<file path="src/rtl/cpu_control_unit.sv">
// Multi-cycle instruction sequencer: owns PC and IR, fetches 16-bit instructions,
// decodes the datapath control bundle and resolves branches and jumps.
module cpu_control_unit #(
    parameter logic [15:0] RESET_PC = 16'h0000
) (
    input  logic        clk,
    input  logic        reset,
    input  logic [15:0] imemData,
    input  logic        imemValid,
    input  logic [15:0] Dout,
    input  logic [15:0] Aout,
    output logic        imemReq,
    output logic [15:0] imemAddr,
    output logic [3:0]  DA,
    output logic [3:0]  AA,
    output logic [3:0]  BA,
    output logic [2:0]  FS,
    output logic        MB,
    output logic [1:0]  resultSource,
    output logic        RW,
    output logic        MW,
    output logic [15:0] PC,
    output logic        instrDone
);

    typedef enum logic [1:0] {
        FETCH   = 2'd0,
        DECODE  = 2'd1,
        EXECUTE = 2'd2,
        LOAD    = 2'd3
    } state_t;

    localparam logic [3:0] OP_ADDI = 4'b1000;
    localparam logic [3:0] OP_LDI  = 4'b1001;
    localparam logic [3:0] OP_LD   = 4'b1010;
    localparam logic [3:0] OP_ST   = 4'b1011;
    localparam logic [3:0] OP_BZ   = 4'b1100;
    localparam logic [3:0] OP_BNZ  = 4'b1101;
    localparam logic [3:0] OP_JR   = 4'b1110;
    localparam logic [3:0] OP_JAL  = 4'b1111;

    localparam logic [1:0] SRC_F   = 2'd0;
    localparam logic [1:0] SRC_PC  = 2'd1;
    localparam logic [1:0] SRC_RAM = 2'd2;
    localparam logic [1:0] SRC_IMM = 2'd3;

    state_t      state_r, state_s;
    logic [15:0] pc_r, pc_s;
    logic [15:0] ir_r, ir_s;
    logic [3:0]  opcode_s;
    logic [15:0] imm_s;
    logic [2:0]  fs_s;
    logic        mb_s;
    logic [1:0]  src_s;
    logic        writes_rd_s;
    logic        rw_s, mw_s, done_s;

    assign opcode_s = ir_r[15:12];
    assign imm_s    = {{8{ir_r[7]}}, ir_r[7:0]};

    // Field decode of the instruction register
    always_comb begin
        fs_s        = 3'b000;
        mb_s        = 1'b0;
        src_s       = SRC_F;
        writes_rd_s = 1'b0;
        case (opcode_s)
            OP_ADDI: begin mb_s = 1'b1; writes_rd_s = 1'b1; end
            OP_LDI:  begin src_s = SRC_IMM; writes_rd_s = 1'b1; end
            OP_LD:   src_s = SRC_RAM;
            OP_JAL:  begin src_s = SRC_PC; writes_rd_s = 1'b1; end
            OP_ST, OP_BZ, OP_BNZ, OP_JR: fs_s = 3'b000;
            default: begin
                fs_s        = opcode_s[2:0];
                writes_rd_s = 1'b1;
            end
        endcase
    end

    // Next-state, PC/IR update and strobe generation
    always_comb begin
        state_s = state_r;
        pc_s    = pc_r;
        ir_s    = ir_r;
        rw_s    = 1'b0;
        mw_s    = 1'b0;
        done_s  = 1'b0;
        case (state_r)
            FETCH: begin
                if (imemValid) begin
                    ir_s    = imemData;
                    pc_s    = pc_r + 16'd1;
                    state_s = DECODE;
                end else begin
                    state_s = FETCH;
                end
            end
            DECODE: state_s = EXECUTE;
            EXECUTE: begin
                rw_s = writes_rd_s;
                mw_s = (opcode_s == OP_ST);
                if (opcode_s == OP_LD) begin
                    state_s = LOAD;
                end else begin
                    state_s = FETCH;
                    done_s  = 1'b1;
                end
                // pc_r already points past this instruction, so it is the branch base
                case (opcode_s)
                    OP_BZ:   pc_s = (Dout == 16'h0000) ? pc_r + imm_s : pc_r;
                    OP_BNZ:  pc_s = (Dout != 16'h0000) ? pc_r + imm_s : pc_r;
                    OP_JR,
                    OP_JAL:  pc_s = Aout;
                    default: pc_s = pc_r;
                endcase
            end
            LOAD: begin
                rw_s    = 1'b1;
                done_s  = 1'b1;
                state_s = FETCH;
            end
            default: state_s = FETCH;
        endcase
    end

    // State, program counter and instruction register
    always_ff @(posedge clk or negedge reset) begin
        if (!reset) begin
            state_r <= FETCH;
            pc_r    <= RESET_PC;
            ir_r    <= 16'h0000;
        end else begin
            state_r <= state_s;
            pc_r    <= pc_s;
            ir_r    <= ir_s;
        end
    end

    // Request is gated by reset so it stays low while reset is held
    assign imemReq      = (state_r == FETCH) && reset;
    assign imemAddr     = pc_r;
    assign PC           = pc_r;
    assign DA           = ir_r[11:8];
    assign AA           = ir_r[7:4];
    assign BA           = ir_r[3:0];
    assign FS           = fs_s;
    assign MB           = mb_s;
    assign resultSource = src_s;
    assign RW           = rw_s;
    assign MW           = mw_s;
    assign instrDone    = done_s;

endmodule

</file>
<file path="config.mk">
export PLATFORM = asap7
export DESIGN_NAME = cpu_control_unit
export DESIGN_NICKNAME = d
export VERILOG_FILES = /design/src/rtl/cpu_control_unit.sv
export SDC_FILE = /design/constraint.sdc
export NUM_CORES = 1
export LEC_CHECK = 0
export BUFFER_PORTS_ARGS = -buffer_cell BUFx2_ASAP7_75t_R
export CAP_MARGIN = 5
export CORE_ASPECT_RATIO = 1.2
export CORE_MARGIN = 1
export CORE_UTILIZATION = 28
export CORNER = WC
export DETAILED_ROUTE_END_ITERATION = 10
export HOLD_SLACK_MARGIN = 10.0
export PLACE_DENSITY = 0.55
export RECOVER_POWER = 100
export SLEW_MARGIN = 10
export SYNTH_ARGS = -nofsm -noshare
export SYNTH_HDL_FRONTEND = slang
export SYNTH_SLANG_ARGS = --single-unit
</file>
<file path="constraint.sdc">
# times in ps, capacitances in fF
create_clock -name clk -period 470 [get_ports clk]
set_input_delay 23.5 -clock clk [delete_from_list [all_inputs] [get_ports clk]]
set_output_delay 23.5 -clock clk [all_outputs]
set_load 5 [all_outputs]
</file>
=== After elaboration in Yosys (flattened, before gate mapping) ===
Cells that the tools add are included.

* Bits in registers: 34
* Input port bits: 51
* Output and inout bits: 54
* Word-level logic and storage cells: 46

* Add/sub/neg operators: 2
* Equal/unequal tests: 15
* Multiplexer cells: 16
* Reduce and logical (&&, ||, !) cells: 10

{| class="wikitable"
|+ Operators with widths
! cell !! number
|-
| $mux 16 || 3
|-
| $pmux 16 s3 || 1
|-
| $eq 4x4->1 const B || 8
|-
| $pmux 16 s2 || 1
|-
| $add 16x1->16 const B || 1
|-
| $add 16x16->16 || 1
|-
| $logic_not 16->1 || 1
|-
| $reduce_bool 16->1 || 1
|-
| $pmux 2 s4 || 1
|-
| $reduce_or 8->1 || 1
|-
| $ne 3x3->1 const B || 2
|-
| $pmux 2 s3 || 1
|-
| $mux 1 || 5
|-
| $reduce_and 5->1 || 1
|-
| $reduce_or 5->1 || 1
|-
| $eq 2x2->1 const B || 2
|-
| $ne 4x4->1 const B || 1
|-
| $pmux 1 s2 || 2
|-
| $mux 3 || 1
|-
| $eq 2x1->1 const B || 1
|-
| $logic_not 2->1 || 1
|-
| $mux 2 || 1
|-
| $ne 2x2->1 const B || 1
|-
| $reduce_and 2->1 || 1
|-
| other kinds (3) || 3
|}

=== Depth between registers and ports, before layout ===
Gate-level depths: netlist of run 1.

* Depth after elaboration: 4
* Gate-level depth with buffers: 10
* Depth with buffers taken out: 8

=== Worst setup path before layout of run 1 ===
OpenSTA, ideal clock, no wires.

* Path type: flip-flop to flip-flop
* Start: reg pc_r[1], in the netlist PC[1]
* End: reg pc_r[8], in the netlist PC[8]
* Setup time: 37.9 ps
* Arrival time: 526.7 ps
* Data required time: 432.1 ps
* Path slack: -94.5 ps
* Cell stages (with the launch flop): 9
* Period minus slack after synthesis: 564.5 ps
* Cell sequence: DFFASRHQNx1 > INVx1 > FAx1 > MAJx2 > MAJx2 > OA211x2 > XNOR2x2 > OR3x1 > AOI22x1

* Cells in the longest elaborated chain, start to end: 4
* Elaborated cells on any way between the ends: 7

{| class="wikitable"
|+ RTL lines
! element !! RTL line !! text
|-
| from (decl) || 48 || <nowiki>logic [15:0] pc_r, pc_s;</nowiki>
|-
| from (signal assigned) || 134 || <nowiki>pc_r <= pc_s;</nowiki>
|-
| $add 16x16->16 || 110, 111 ||
|-
| $mux 16, on equally long branches || 111, 110 ||
|-
| $pmux 16 s3 || 109 || <nowiki>case (opcode_s)</nowiki>
|-
| $pmux 16 s2 * || 88 || <nowiki>case (state_r)</nowiki>
|}

Every way passes the cells marked *; elsewhere a longest branch is shown, timed or not. The select of a mux whose other input is x is not followed.
A chain may end at the register's enable or synchronous reset.

=== Worst setup path after layout of run 1 ===
* Start: reg pc_r[0], in the netlist PC[0]
* End: reg pc_r[13], in the netlist PC[13]

Same word-level chain as after synthesis.

==> impl_metrics.prom, run 1 <==
# TYPE chip_impl_metric gauge
chip_impl_info{name="layout.cells.most_common",value="BUFx2"} 1
chip_impl_metric{name="post_drt_via_cell_ratio",unit=""} 6.50
chip_impl_metric{name="power_density",unit="nW/µm²"} 12600
chip_impl_metric{name="wl",unit="µm"} 1470
chip_impl_info{name="grt_setup_unrepaired",value="yes"} 1
chip_impl_metric{name="globalplace.congestion",unit=""} 0.571
chip_impl_info{name="min_path_type",value="in2async"} 1
chip_impl_metric{name="synth.cell_area",unit="µm²"} 51.8
chip_impl_info{name="dominantRegCellSynth",value="DFFASRHQNx1"} 1
chip_impl_info{name="crit_path_capture_type",value="flip-flop"} 1
chip_impl_metric{name="path_max_fanout",unit=""} 4
chip_impl_metric{name="max_slew.worst_pin.slew",unit="ps"} 128
chip_impl_metric{name="grt_max_degree",unit=""} 21
chip_impl_metric{name="finalHoldViolCount",unit=""} 0
chip_impl_metric{name="fillers",unit=""} 976
chip_impl_metric{name="clk_transition_reported_paths",unit="ps"} 38
chip_impl_metric{name="routed_wire_length_per_instance",unit="µm"} 1.97
chip_impl_metric{name="cts_buffers",unit=""} 5
chip_impl_metric{name="ys_warn_count",unit=""} 1
chip_impl_metric{name="timing.final.setup_violations",unit=""} 4
chip_impl_metric{name="drt_first_iter_violations",unit=""} 98
chip_impl_metric{name="grt_pass1_wl",unit="µm"} 2280
chip_impl_info{name="status",value="complete, but fails checks"} 1
chip_impl_metric{name="drv_slew",unit=""} 0
chip_impl_metric{name="final-instance-count-excl-fill",unit=""} 743
chip_impl_metric{name="max_stage_delay",unit="ps"} 107
chip_impl_metric{name="row_count",unit=""} 54
chip_impl_metric{name="port_bufs",unit=""} 104
chip_impl_metric{name="initial_utilization",unit="%"} 28.7
chip_impl_metric{name="p_leak",unit="nW"} 731
chip_impl_metric{name="n_antenna_cell",unit=""} 0
chip_impl_metric{name="synthArstFlopShare",unit="%"} 100
chip_impl_metric{name="fin_skew",unit="ps"} 5.53
chip_impl_metric{name="fin_nets",unit=""} 686
chip_impl_metric{name="critPathArrivalTime",unit="ps"} 538
chip_impl_info{name="tritoncts_clock_tree",value="built"} 1
chip_impl_info{name="cp-start-kind",value="flip-flop"} 1
chip_impl_metric{name="synth-seq-cells",unit=""} 34
chip_impl_metric{name="grt_pass1_vias",unit=""} 4624
chip_impl_info{name="crit_chain",value="BUFx3 > OA222x2 > OR5x1 > AO221x2 > NAND3x1 > AND5x1 > AO221x1"} 1
chip_impl_info{name="worstSetupPathType",value="reg2reg"} 1
chip_impl_info{name="final_cell_mix",value="BUFx2 (200), INVx1 (39), AO21x1 (37), DFFASRHQNx1 (34), TIEHIx1 (34)"} 1
chip_impl_metric{name="slew-limit-headroom",unit="%"} 60.0
chip_impl_info{name="failed_checks",value="setup timing"} 1
chip_impl_metric{name="clock_buffer_depth",unit=""} 2
chip_impl_metric{name="io_pins",unit=""} 105
chip_impl_metric{name="m2Wirelength",unit="µm"} 532
chip_impl_metric{name="setup_total_negative_slack",unit="ps"} -32.9
chip_impl_metric{name="drc_errors",unit=""} 0
chip_impl_metric{name="detailedRoute.firstPassIterationCount",unit=""} 4
chip_impl_metric{name="wl_m3",unit="µm"} 748
chip_impl_metric{name="multi_input_area",unit="µm²"} 32.5
chip_impl_metric{name="worst_skew_pair.late_latency",unit="ps"} 83
chip_impl_metric{name="core",unit="µm²"} 180
chip_impl_metric{name="syn_area_per_cell",unit="µm²"} 0.118
chip_impl_info{name="clock_tree.root_cell",value="BUFx4"} 1
chip_impl_metric{name="post_synth_cell_types",unit=""} 37
chip_impl_metric{name="placed_cells_incl_taps",unit=""} 705
chip_impl_metric{name="num_vias",unit=""} 4831
chip_impl_metric{name="fmax",unit="MHz"} 2080
chip_impl_metric{name="ratio_of_cells_with_drive_above_1_in_the_final_layout",unit="%"} 52.8
chip_impl_metric{name="globalRouteTotalUtil",unit="%"} 7.30
chip_impl_metric{name="layout_min_cycle_time",unit="ps"} 481
chip_impl_metric{name="die-area",unit="µm²"} 244
chip_impl_metric{name="m4WireLength",unit="µm"} 126
chip_impl_metric{name="fp.dieW",unit="µm"} 14.4
chip_impl_metric{name="drtAntennaViolNets",unit=""} 0
chip_impl_metric{name="required",unit="ps"} 528
chip_impl_metric{name="yosysSeqAreaShare",unit="%"} 24.9
chip_impl_metric{name="grt-ovfl-total",unit=""} 0
chip_impl_metric{name="dieHeight",unit="µm"} 16.9
chip_impl_metric{name="layout_setup_ws",unit="ps"} -10.7
chip_impl_metric{name="max_cap_viol_count",unit=""} 0
chip_impl_metric{name="dp_hpwl",unit="µm"} 1200
chip_impl_info{name="critPathSlowestCell",value="DFFASRHQNx1"} 1
chip_impl_metric{name="period_share",unit="%"} 102
chip_impl_metric{name="layout_area_growth_over_synthesis",unit="%"} 32.7
chip_impl_metric{name="ir_drop_worst_vdd",unit="mV"} 2.04
chip_impl_metric{name="post_synth_inst_count",unit=""} 440
chip_impl_metric{name="cts.sinks",unit=""} 34
chip_impl_metric{name="regArea",unit="µm²"} 12.9
chip_impl_metric{name="htreeDepth",unit=""} 2
==> cells by family after synthesis <==
group	Yosys count	share of synthesized area [%]
compound gates	102	22.5
xor+xnor	24	7.43
fa+ha+maj	5	1.41
buf+inv	103	12.6
flops	34	24.9
other cells	1	0.0844
simple gates	171	31.2
==> state kept, by name, indices dropped and copies added (netlist names) <==
name,flops
PC,16
ir_r,16
state_r,2
==> per-layer routing <==
metal	share of wire, %	vias to the layer above	global-route usage, %
M5	4.2	0	2.24
M3	51	298	15.8
M6	0	0	0
M1	-	1867	-
M4	8.6	65	1.97
M7	0	-	0
M2	36	2601	15.2
==> cell type report <==
type	instances	share of cell area, %
tie	34	2.16
clock inverter	3	0.360
clock buffer	5	0.742
multi-input combinational	302	47.2
sequential	34	18.7
inverter	40	2.59
tap	108	4.58
timing repair buffer	217	23.6
==> power by group <==
group | leakage (nW) | switching (mW) | internal, mW
clock network | 12.1 | 0.0271 | 0.0176
logic | 637 | 0.355 | 0.321
registers | 81.5 | 0.0339 | 0.109
total | 731 | 0.416 | 0.448
==> metrics by stage <==
stage	hold WS [ps]	setup slack, ps	instance area (µm²)	utilization [%]	power [mW]
2_1_floorplan	-4.75	-39.9	53.3	-	0.672
3_3_place_gp	51.6	-14.3	65.6	36.4	0.804
3_5_place_dp	52.0	-22.3	65.6	36.4	0.807
4_1_cts	14.0	-16.9	68.4	37.9	0.861
5_1_grt	12.9	-25.3	68.8	38.1	0.900
6_report	8.40	-10.7	68.8	38.1	0.865
==> worst max-delay path: cells and delay by family, from the launching register on <==
family                 cells  cell delay (ps)
buffers and inverters      1               41
AO/OA/AOI/OAI              3              147
AND/OR/NAND/NOR            3              160
flip-flops                 1              107
==> synthesized netlist by cell type, drive strengths merged, types with 3 or more instances <==
master / number / area [µm²]
BUF: 63 / 4.77
INV: 40 / 1.75
AO21: 37 / 3.24
DFFASRHQN: 34 / 12.9
AND2: 25 / 2.19
NAND2: 24 / 2.10
OR3: 22 / 1.92
OR2: 21 / 1.84
OR4: 19 / 1.94
NOR2: 16 / 1.40
XNOR2: 16 / 2.57
AND3: 14 / 1.22
AND4: 13 / 1.33
OA211: 13 / 1.52
OA21: 13 / 1.33
OAI21: 9 / 1.05
AO221: 8 / 1.17
XOR2: 8 / 1.28
AND5: 6 / 0.700
OR5: 6 / 0.700
AOI22: 4 / 0.583
MAJ: 4 / 0.525
AO22: 3 / 0.394
AOI21: 3 / 0.350
NAND3: 3 / 0.481
OAI22: 3 / 0.437
==> what timing repair did <==
item | CTS | global route
pin swaps | 14 | 17
gates resized for setup | 5 | 6
endpoints found under the setup margin | 9 | 13
endpoints found under the hold margin | 35 | 0
setup buffers | 4 | 4
hold buffers | 22 | 0
==> path summary, 6_finish.rpt <==
path / from / slack, ps / cells past startpoint / endpoint
max: PC[0]$_DFFE_PN0P_ / -11 / 7 / PC[13]$_DFFE_PN0P_
min: reset / 8 / 3 / PC[13]$_DFFE_PN0P_
max reg2reg: PC[0]$_DFFE_PN0P_ / -11 / 7 / PC[13]$_DFFE_PN0P_
min reg2reg: ir_r[10]$_DFFE_PN0P_ / 102 / 2 / ir_r[10]$_DFFE_PN0P_
max in group asynchronous: reset / 417 / 3 / ir_r[13]$_DFFE_PN0P_
min in group clk: imemData[11] / 17 / 4 / ir_r[11]$_DFFE_PN0P_
No activity file was read; power rests on OpenSTA's default activity.
==> run 2: changes to the inputs <==
--- a/config.mk
+++ b/config.mk
@@ -13,6 +13,7 @@
 export CORNER = WC
 export DETAILED_ROUTE_END_ITERATION = 10
 export HOLD_SLACK_MARGIN = 10.0
+export MAX_ROUTING_LAYER = M5
 export PLACE_DENSITY = 0.55
 export RECOVER_POWER = 100
 export SLEW_MARGIN = 10
==> run 2 against run 1 <==
Compared with the run above: the flow still finishes with violations (setup timing); count of clock-buffer cells in the layout unchanged; highest routed layer unchanged; total power down 0.19%; register-to-register slack got worse by 6 ps; global-route usage increased by 2.2 points; worst hold slack improved by 1.5 ps; critical endpoint unchanged; largest cell class unchanged; clock skew is 0.78 ps lower.
==> impl_metrics.prom, run 2 (synthesis gave the netlist of run 1 again) <==
# TYPE chip_impl_metric gauge
chip_impl_metric{name="multi_input_area",unit="µm²"} 32.5
chip_impl_metric{name="grt_max_degree",unit=""} 21
chip_impl_metric{name="dp_hpwl",unit="µm"} 1200
chip_impl_metric{name="grt_pass1_vias",unit=""} 4671
chip_impl_info{name="status",value="complete, but fails checks"} 1
chip_impl_metric{name="cts.sinks",unit=""} 34
chip_impl_info{name="min_path_type",value="in2async"} 1
chip_impl_metric{name="layout_min_cycle_time",unit="ps"} 487
chip_impl_metric{name="max_stage_delay",unit="ps"} 106
chip_impl_metric{name="layout_area_growth_over_synthesis",unit="%"} 32.5
chip_impl_metric{name="layout_setup_ws",unit="ps"} -16.7
chip_impl_info{name="failed_checks",value="setup timing"} 1
chip_impl_metric{name="period_share",unit="%"} 104
chip_impl_metric{name="clk_transition_reported_paths",unit="ps"} 36
chip_impl_metric{name="power_frac_seq",unit="%"} 16.6
chip_impl_info{name="reg2reg_to",value="PC[13]$_DFFE_PN0P_"} 1
chip_impl_metric{name="finalHoldViolCount",unit=""} 0
chip_impl_metric{name="power.share.combinational",unit="%"} 78.3
chip_impl_metric{name="fillers",unit=""} 958
chip_impl_metric{name="drc_errors",unit=""} 0
chip_impl_metric{name="clock_buffer_depth",unit=""} 2
chip_impl_info{name="clock_tree.root_cell",value="BUFx4"} 1
chip_impl_metric{name="initial_utilization",unit="%"} 28.7
chip_impl_info{name="layout.cells.most_common",value="BUFx2"} 1
chip_impl_metric{name="required",unit="ps"} 526
chip_impl_info{name="crit_startpoint",value="PC[0]$_DFFE_PN0P_"} 1
chip_impl_metric{name="fmax",unit="MHz"} 2050
chip_impl_info{name="crit_path_capture_type",value="flip-flop"} 1
chip_impl_metric{name="die-area",unit="µm²"} 244
chip_impl_metric{name="io_pins",unit=""} 105
chip_impl_metric{name="drtAntennaViolNets",unit=""} 0
chip_impl_metric{name="ff2ff_setup_slack",unit="ps"} -17
chip_impl_metric{name="timing.reg2reg.worst_path_depth",unit=""} 7
chip_impl_metric{name="dieHeight",unit="µm"} 16.9
chip_impl_metric{name="ratio_of_cells_with_drive_above_1_in_the_final_layout",unit="%"} 52.8
chip_impl_metric{name="drt_first_iter_violations",unit=""} 83
chip_impl_info{name="final_cell_mix",value="BUFx2 (203), INVx1 (39), AO21x1 (37), DFFASRHQNx1 (34), TIEHIx1 (34)"} 1
chip_impl_metric{name="placed_cells_incl_taps",unit=""} 705
chip_impl_metric{name="regArea",unit="µm²"} 12.9
chip_impl_metric{name="switching_share",unit="%"} 48.2
chip_impl_info{name="tritoncts_clock_tree",value="built"} 1
chip_impl_metric{name="num_vias",unit=""} 4823
chip_impl_metric{name="n_antenna_cell",unit=""} 0
chip_impl_info{name="crit-reg2reg-launch",value="PC[0]$_DFFE_PN0P_"} 1
chip_impl_metric{name="path_max_fanout",unit=""} 4
chip_impl_metric{name="power_density",unit="nW/µm²"} 12600
chip_impl_metric{name="final-instance-count-excl-fill",unit=""} 743
chip_impl_metric{name="grt-ovfl-total",unit=""} 0
chip_impl_metric{name="post_drt_via_cell_ratio",unit=""} 6.49
chip_impl_metric{name="max_cap_viol_count",unit=""} 0
chip_impl_metric{name="timing.final.setup_violations",unit=""} 5
chip_impl_metric{name="worst_skew_pair.late_latency",unit="ps"} 83
chip_impl_metric{name="finalHoldWorstSlack",unit="ps"} 9.94
chip_impl_info{name="crit_chain",value="BUFx2 > OA222x2 > OR5x1 > AO221x2 > NAND3x1 > AND5x1 > AO221x1"} 1
chip_impl_metric{name="critPathArrivalTime",unit="ps"} 543
chip_impl_metric{name="finalCoreUtilization",unit="%"} 38.1
chip_impl_metric{name="fin_nets",unit=""} 686
chip_impl_metric{name="drv_slew",unit=""} 0
chip_impl_metric{name="p_leak",unit="nW"} 728
chip_impl_metric{name="pwr-share-clk",unit="%"} 5.1
chip_impl_info{name="critPathSlowestCell",value="DFFASRHQNx1"} 1
chip_impl_info{name="crit_end",value="PC[13]$_DFFE_PN0P_"} 1
chip_impl_metric{name="globalRouteTotalUtil",unit="%"} 9.55
chip_impl_metric{name="detailedRoute.firstPassIterationCount",unit=""} 4
chip_impl_metric{name="intPower",unit="mW"} 0.446
chip_impl_metric{name="row_count",unit=""} 54
chip_impl_metric{name="cts_buffers",unit=""} 5
chip_impl_metric{name="port_bufs",unit=""} 104
chip_impl_metric{name="core",unit="µm²"} 180
chip_impl_info{name="worstSetupPathType",value="reg2reg"} 1
chip_impl_metric{name="wl",unit="µm"} 1480
chip_impl_metric{name="power_spent_charging_and_discharging_nets",unit="mW"} 0.416
chip_impl_info{name="grt_setup_unrepaired",value="yes"} 1
chip_impl_metric{name="fin_skew",unit="ps"} 4.75
chip_impl_metric{name="grt_pass1_wl",unit="µm"} 2290
chip_impl_metric{name="max_slew.worst_pin.slew",unit="ps"} 126
chip_impl_metric{name="globalplace.congestion",unit=""} 0.619
chip_impl_metric{name="fp.dieW",unit="µm"} 14.4
chip_impl_metric{name="ir_drop_worst_vdd",unit="mV"} 2.08
chip_impl_metric{name="routed_wire_length_per_instance",unit="µm"} 1.99
chip_impl_metric{name="htreeDepth",unit=""} 2
chip_impl_info{name="cp-start-kind",value="flip-flop"} 1
chip_impl_metric{name="slew-limit-headroom",unit="%"} 60.6
==> run 2: cell types whose count changed in the layout (fill, tap and decap cells not counted) <==
cell and delta:
BUFx3 -2, BUFx6f -1, BUFx2 +3
==> run 2: power groups by stage <==
stage               clock [mW]  sequential, mW  combinational, mW
finish                  0.0444           0.143              0.675
global route            0.0477           0.146              0.705
CTS                     0.0458           0.143              0.671
detailed placement           0           0.146              0.662
floorplan                    0           0.131              0.540
global placement             0           0.145              0.659
==> run 2: final cells by class <==
type	count	area share, %
multi-input combinational	302	47.3
timing repair buffer	217	23.5
sequential	34	18.8
tap	108	4.59
inverter	40	2.59
tie	34	2.17
clock buffer	5	0.743
clock inverter	3	0.361
==> run 2: critical path, delay by kind of cell (launching register included) <==
| family | cells | cell delay (ps) |
|---|---|---|
| simple gates | 3 | 160 |
| compound gates | 3 | 148 |
| flops | 1 | 106 |
| buf+inv | 1 | 45 |
==> run 2: through the flow <==
stage                     setup WS (ps)  power, mW  cell area (µm²)  TNS [ps]
final                             -16.7      0.863             68.7     -57.7
after floorplan                   -39.9      0.672             53.3      -110
after global routing              -28.0      0.899             68.7      -168
after detailed placement          -21.2      0.807             65.6      -125
after global placement            -14.4      0.804             65.6     -67.0
after CTS                         -18.0      0.860             68.3     -67.2
==> run 2: metal layers <==
layer / part of all wire, % / GRT usage [%] / wire length [µm]
M2: 38 / 15.5 / 558
M3: 51 / 15.8 / 753
M4: 7.1 / 1.92 / 105
M5: 4.3 / 2.29 / 63
M6: 0 / - / 0
M7: 0 / - / 0
==> run 2: how the worst min path moves through the flow <==
stage | startpoint | end | slack [ps] | cells past startpoint
after floorplan | reset | PC[0]$_DFFE_PN0P_ | -5 | 0
after global placement | reset | PC[13]$_DFFE_PN0P_ | 52 | 1
after detailed placement | reset | PC[13]$_DFFE_PN0P_ | 53 | 1
after CTS | imemData[11] | ir_r[11]$_DFFE_PN0P_ | 14 | 4
after global routing | imemData[2] | ir_r[2]$_DFFE_PN0P_ | 13 | 4
final | reset | PC[13]$_DFFE_PN0P_ | 10 | 3
==> run 2: what timing repair did <==
item,in CTS,in global routing
resized for setup,5,5
endpoints found under the hold margin,35,0
setup endpoints to repair,9,13
pin swaps,8,9
hold buffers,22,0
setup buffers,3,5
==> run 3: changes to the inputs <==
--- a/config.mk
+++ b/config.mk
@@ -12,10 +12,11 @@
 export CORE_UTILIZATION = 28
 export CORNER = WC
 export DETAILED_ROUTE_END_ITERATION = 10
-export HOLD_SLACK_MARGIN = 10.0
+export HOLD_SLACK_MARGIN = 8.0
 export MAX_ROUTING_LAYER = M5
 export PLACE_DENSITY = 0.55
 export RECOVER_POWER = 100
+export REMOVE_ABC_BUFFERS = 1
 export SLEW_MARGIN = 10
 export SYNTH_ARGS = -nofsm -noshare
 export SYNTH_HDL_FRONTEND = slang
==> run 3 against run 2 <==
Compared with the run above: critical path type unchanged; routed wire length up 1.1%; via count about the same; combinational power up 3.3%; fmax up 2.3%; critical path depth unchanged; core utilization up 0.83 points; die area unchanged; total power up 3.2%; the flow still finishes with violations (setup timing); worst setup slack better by 11 ps; count of clock-buffer cells in the layout up 3; clock power up 21%; non-clock buffer count up 10.
==> impl_metrics.prom, run 3 (synthesis gave the netlist of run 1 again) <==
# TYPE chip_impl_metric gauge
chip_impl_metric{name="power_spent_charging_and_discharging_nets",unit="mW"} 0.417
chip_impl_info{name="crit_path_capture_type",value="flip-flop"} 1
chip_impl_metric{name="cts.sinks",unit=""} 34
chip_impl_metric{name="layout_min_cycle_time",unit="ps"} 476
chip_impl_metric{name="grt_pass1_vias",unit=""} 4749
chip_impl_metric{name="slew-limit-headroom",unit="%"} 23.1
chip_impl_metric{name="row_count",unit=""} 54
chip_impl_metric{name="wl",unit="µm"} 1500
chip_impl_metric{name="num_vias",unit=""} 4824
chip_impl_metric{name="grt_pass1_wl",unit="µm"} 2290
chip_impl_metric{name="intPower",unit="mW"} 0.473
chip_impl_info{name="final_cell_mix",value="BUFx2 (202), INVx1 (40), AO21x1 (37), DFFASRHQNx1 (34), TIEHIx1 (34)"} 1
chip_impl_metric{name="timing.final.setup_violations",unit=""} 4
chip_impl_info{name="crit-reg2reg-launch",value="PC[0]$_DFFE_PN0P_"} 1
chip_impl_metric{name="cts_buffers",unit=""} 5
chip_impl_metric{name="fmax",unit="MHz"} 2100
chip_impl_metric{name="routed_wire_length_per_instance",unit="µm"} 1.99
chip_impl_metric{name="power.share.combinational",unit="%"} 78.2
chip_impl_metric{name="ratio_of_cells_with_drive_above_1_in_the_final_layout",unit="%"} 53.3
chip_impl_metric{name="power_frac_seq",unit="%"} 15.7
chip_impl_metric{name="io_pins",unit=""} 105
chip_impl_info{name="status",value="complete, but fails checks"} 1
chip_impl_metric{name="fin_nets",unit=""} 696
chip_impl_info{name="tritoncts_clock_tree",value="built"} 1
chip_impl_metric{name="drv_slew",unit=""} 0
chip_impl_metric{name="dp_hpwl",unit="µm"} 1180
chip_impl_metric{name="globalplace.congestion",unit=""} 0.594
chip_impl_metric{name="pwr-share-clk",unit="%"} 6.0
chip_impl_metric{name="p_leak",unit="nW"} 758
chip_impl_metric{name="layout_setup_ws",unit="ps"} -5.94
chip_impl_metric{name="detailedRoute.firstPassIterationCount",unit=""} 4
chip_impl_info{name="crit_startpoint",value="PC[0]$_DFFE_PN0P_"} 1
chip_impl_metric{name="switching_share",unit="%"} 46.8
chip_impl_metric{name="finalHoldWorstSlack",unit="ps"} 18.0
chip_impl_info{name="worstSetupPathType",value="reg2reg"} 1
chip_impl_info{name="clock_tree.root_cell",value="BUFx4"} 1
chip_impl_metric{name="required",unit="ps"} 527
chip_impl_metric{name="fin_skew",unit="ps"} 4.54
chip_impl_metric{name="drt_first_iter_violations",unit=""} 80
chip_impl_metric{name="critPathArrivalTime",unit="ps"} 533
chip_impl_metric{name="grt_max_degree",unit=""} 35
chip_impl_metric{name="period_share",unit="%"} 101
chip_impl_metric{name="core",unit="µm²"} 180
chip_impl_info{name="layout.cells.most_common",value="BUFx2"} 1
chip_impl_info{name="grt_setup_unrepaired",value="yes"} 1
chip_impl_metric{name="final-instance-count-excl-fill",unit=""} 753
chip_impl_metric{name="dieHeight",unit="µm"} 16.9
chip_impl_metric{name="path_max_fanout",unit=""} 4
chip_impl_metric{name="max_slew.worst_pin.slew",unit="ps"} 246
chip_impl_info{name="min_path_type",value="in2reg"} 1
chip_impl_metric{name="globalRouteTotalUtil",unit="%"} 9.57
chip_impl_metric{name="ir_drop_worst_vdd",unit="mV"} 2.12
chip_impl_metric{name="clock_buffer_depth",unit=""} 2
chip_impl_metric{name="fillers",unit=""} 954
chip_impl_metric{name="grt-ovfl-total",unit=""} 0
chip_impl_metric{name="post_drt_via_cell_ratio",unit=""} 6.41
chip_impl_metric{name="htreeDepth",unit=""} 2
chip_impl_metric{name="die-area",unit="µm²"} 244
chip_impl_info{name="failed_checks",value="setup timing"} 1
chip_impl_metric{name="layout_area_growth_over_synthesis",unit="%"} 35.4
chip_impl_metric{name="n_antenna_cell",unit=""} 0
chip_impl_info{name="hp-start",value="imemData[12]"} 1
chip_impl_metric{name="placed_cells_incl_taps",unit=""} 705
chip_impl_metric{name="drc_errors",unit=""} 0
chip_impl_info{name="cp-start-kind",value="flip-flop"} 1
chip_impl_metric{name="max_cap_viol_count",unit=""} 0
chip_impl_metric{name="clk_transition_reported_paths",unit="ps"} 33
chip_impl_metric{name="finalHoldViolCount",unit=""} 0
chip_impl_metric{name="fp.dieW",unit="µm"} 14.4
chip_impl_metric{name="port_bufs",unit=""} 104
chip_impl_metric{name="drtAntennaViolNets",unit=""} 0
chip_impl_metric{name="initial_utilization",unit="%"} 28.7
chip_impl_metric{name="power_density",unit="nW/µm²"} 12700
chip_impl_metric{name="worst_skew_pair.late_latency",unit="ps"} 83
run 3: cell type report:
type	count	area (µm²)	share of cell area, %
tie cells	34	1.49	2.12
flip-flops and latches	34	12.9	18.4
clock buffers	8	0.962	1.37
well taps	108	3.15	4.49
repair buffers	227	17.4	24.8
multi-input cells	302	32.6	46.4
inverters	40	1.75	2.49
run 3: what timing repair did:
item / CTS / global route
endpoints found under the hold margin: 54 / 0
hold buffers: 21 / 0
setup buffers: 13 / 7
resized for setup: 10 / 10
setup endpoints to repair: 9 / 11
pin swaps: 22 / 13
run 3: power by group through the flow:
stage	registers (mW)	clock network, mW	logic [mW]
6_report	0.140	0.0538	0.697
5_1_grt	0.143	0.0571	0.726
4_1_cts	0.140	0.0554	0.689
3_5_place_dp	0.143	0	0.668
3_3_place_gp	0.142	0	0.665
2_1_floorplan	0.169	0	0.451
run 3: layer usage:
| metal | vias to the layer above | routed length [µm] | global-route usage [%] | share of wire [%] |
|---|---|---|---|---|
| M2 | 2590 | 562 | 15.4 | 38 |
| M6 | 0 | 0 | - | 0 |
| M3 | 284 | 757 | 16.0 | 51 |
| M7 | - | 0 | - | 0 |
| M4 | 63 | 115 | 2.00 | 7.7 |
| M5 | 0 | 61 | 2.10 | 4.1 |
| M1 | 1887 | - | - | - |
run 3: per-stage QoR:
stage                     setup TNS [ps]  total power, mW  utilization (%)  cell area [µm²]  worst slack (ps)
after CTS                          -22.6            0.884             38.5             69.5             -7.51
final                              -17.7            0.891             38.9             70.2             -5.94
after floorplan                    -1487            0.620                -             48.5              -143
after global placement              -140            0.807             36.5             65.8             -22.9
after detailed placement            -167            0.810             36.5             65.8             -26.9
after global routing                -125            0.925             38.9             70.2             -21.5
run 3: path summary, 6_finish.rpt:
kind | depth (start not counted) | end | slack, ps
hold / removal | 4 | ir_r[12]$_DFFE_PN0P_ | 18
setup reg to reg | 7 | PC[13]$_DFFE_PN0P_ | -6
max in group asynchronous | 3 | ir_r[9]$_DFFE_PN0P_ | 370
min in group asynchronous | 3 | PC[13]$_DFFE_PN0P_ | 47
hold reg to reg | 2 | ir_r[8]$_DFFE_PN0P_ | 102
setup / recovery | 7 | PC[13]$_DFFE_PN0P_ | -6
run 3: worst max-delay path, stage by stage (launching register included):
cell and delay [ps]:
DFFASRHQNx1 105, BUFx3 41, OA222x2 46, OR5x1 77, AO221x1 67, NAND3x1 25, AND5x1 59, AO221x1 31
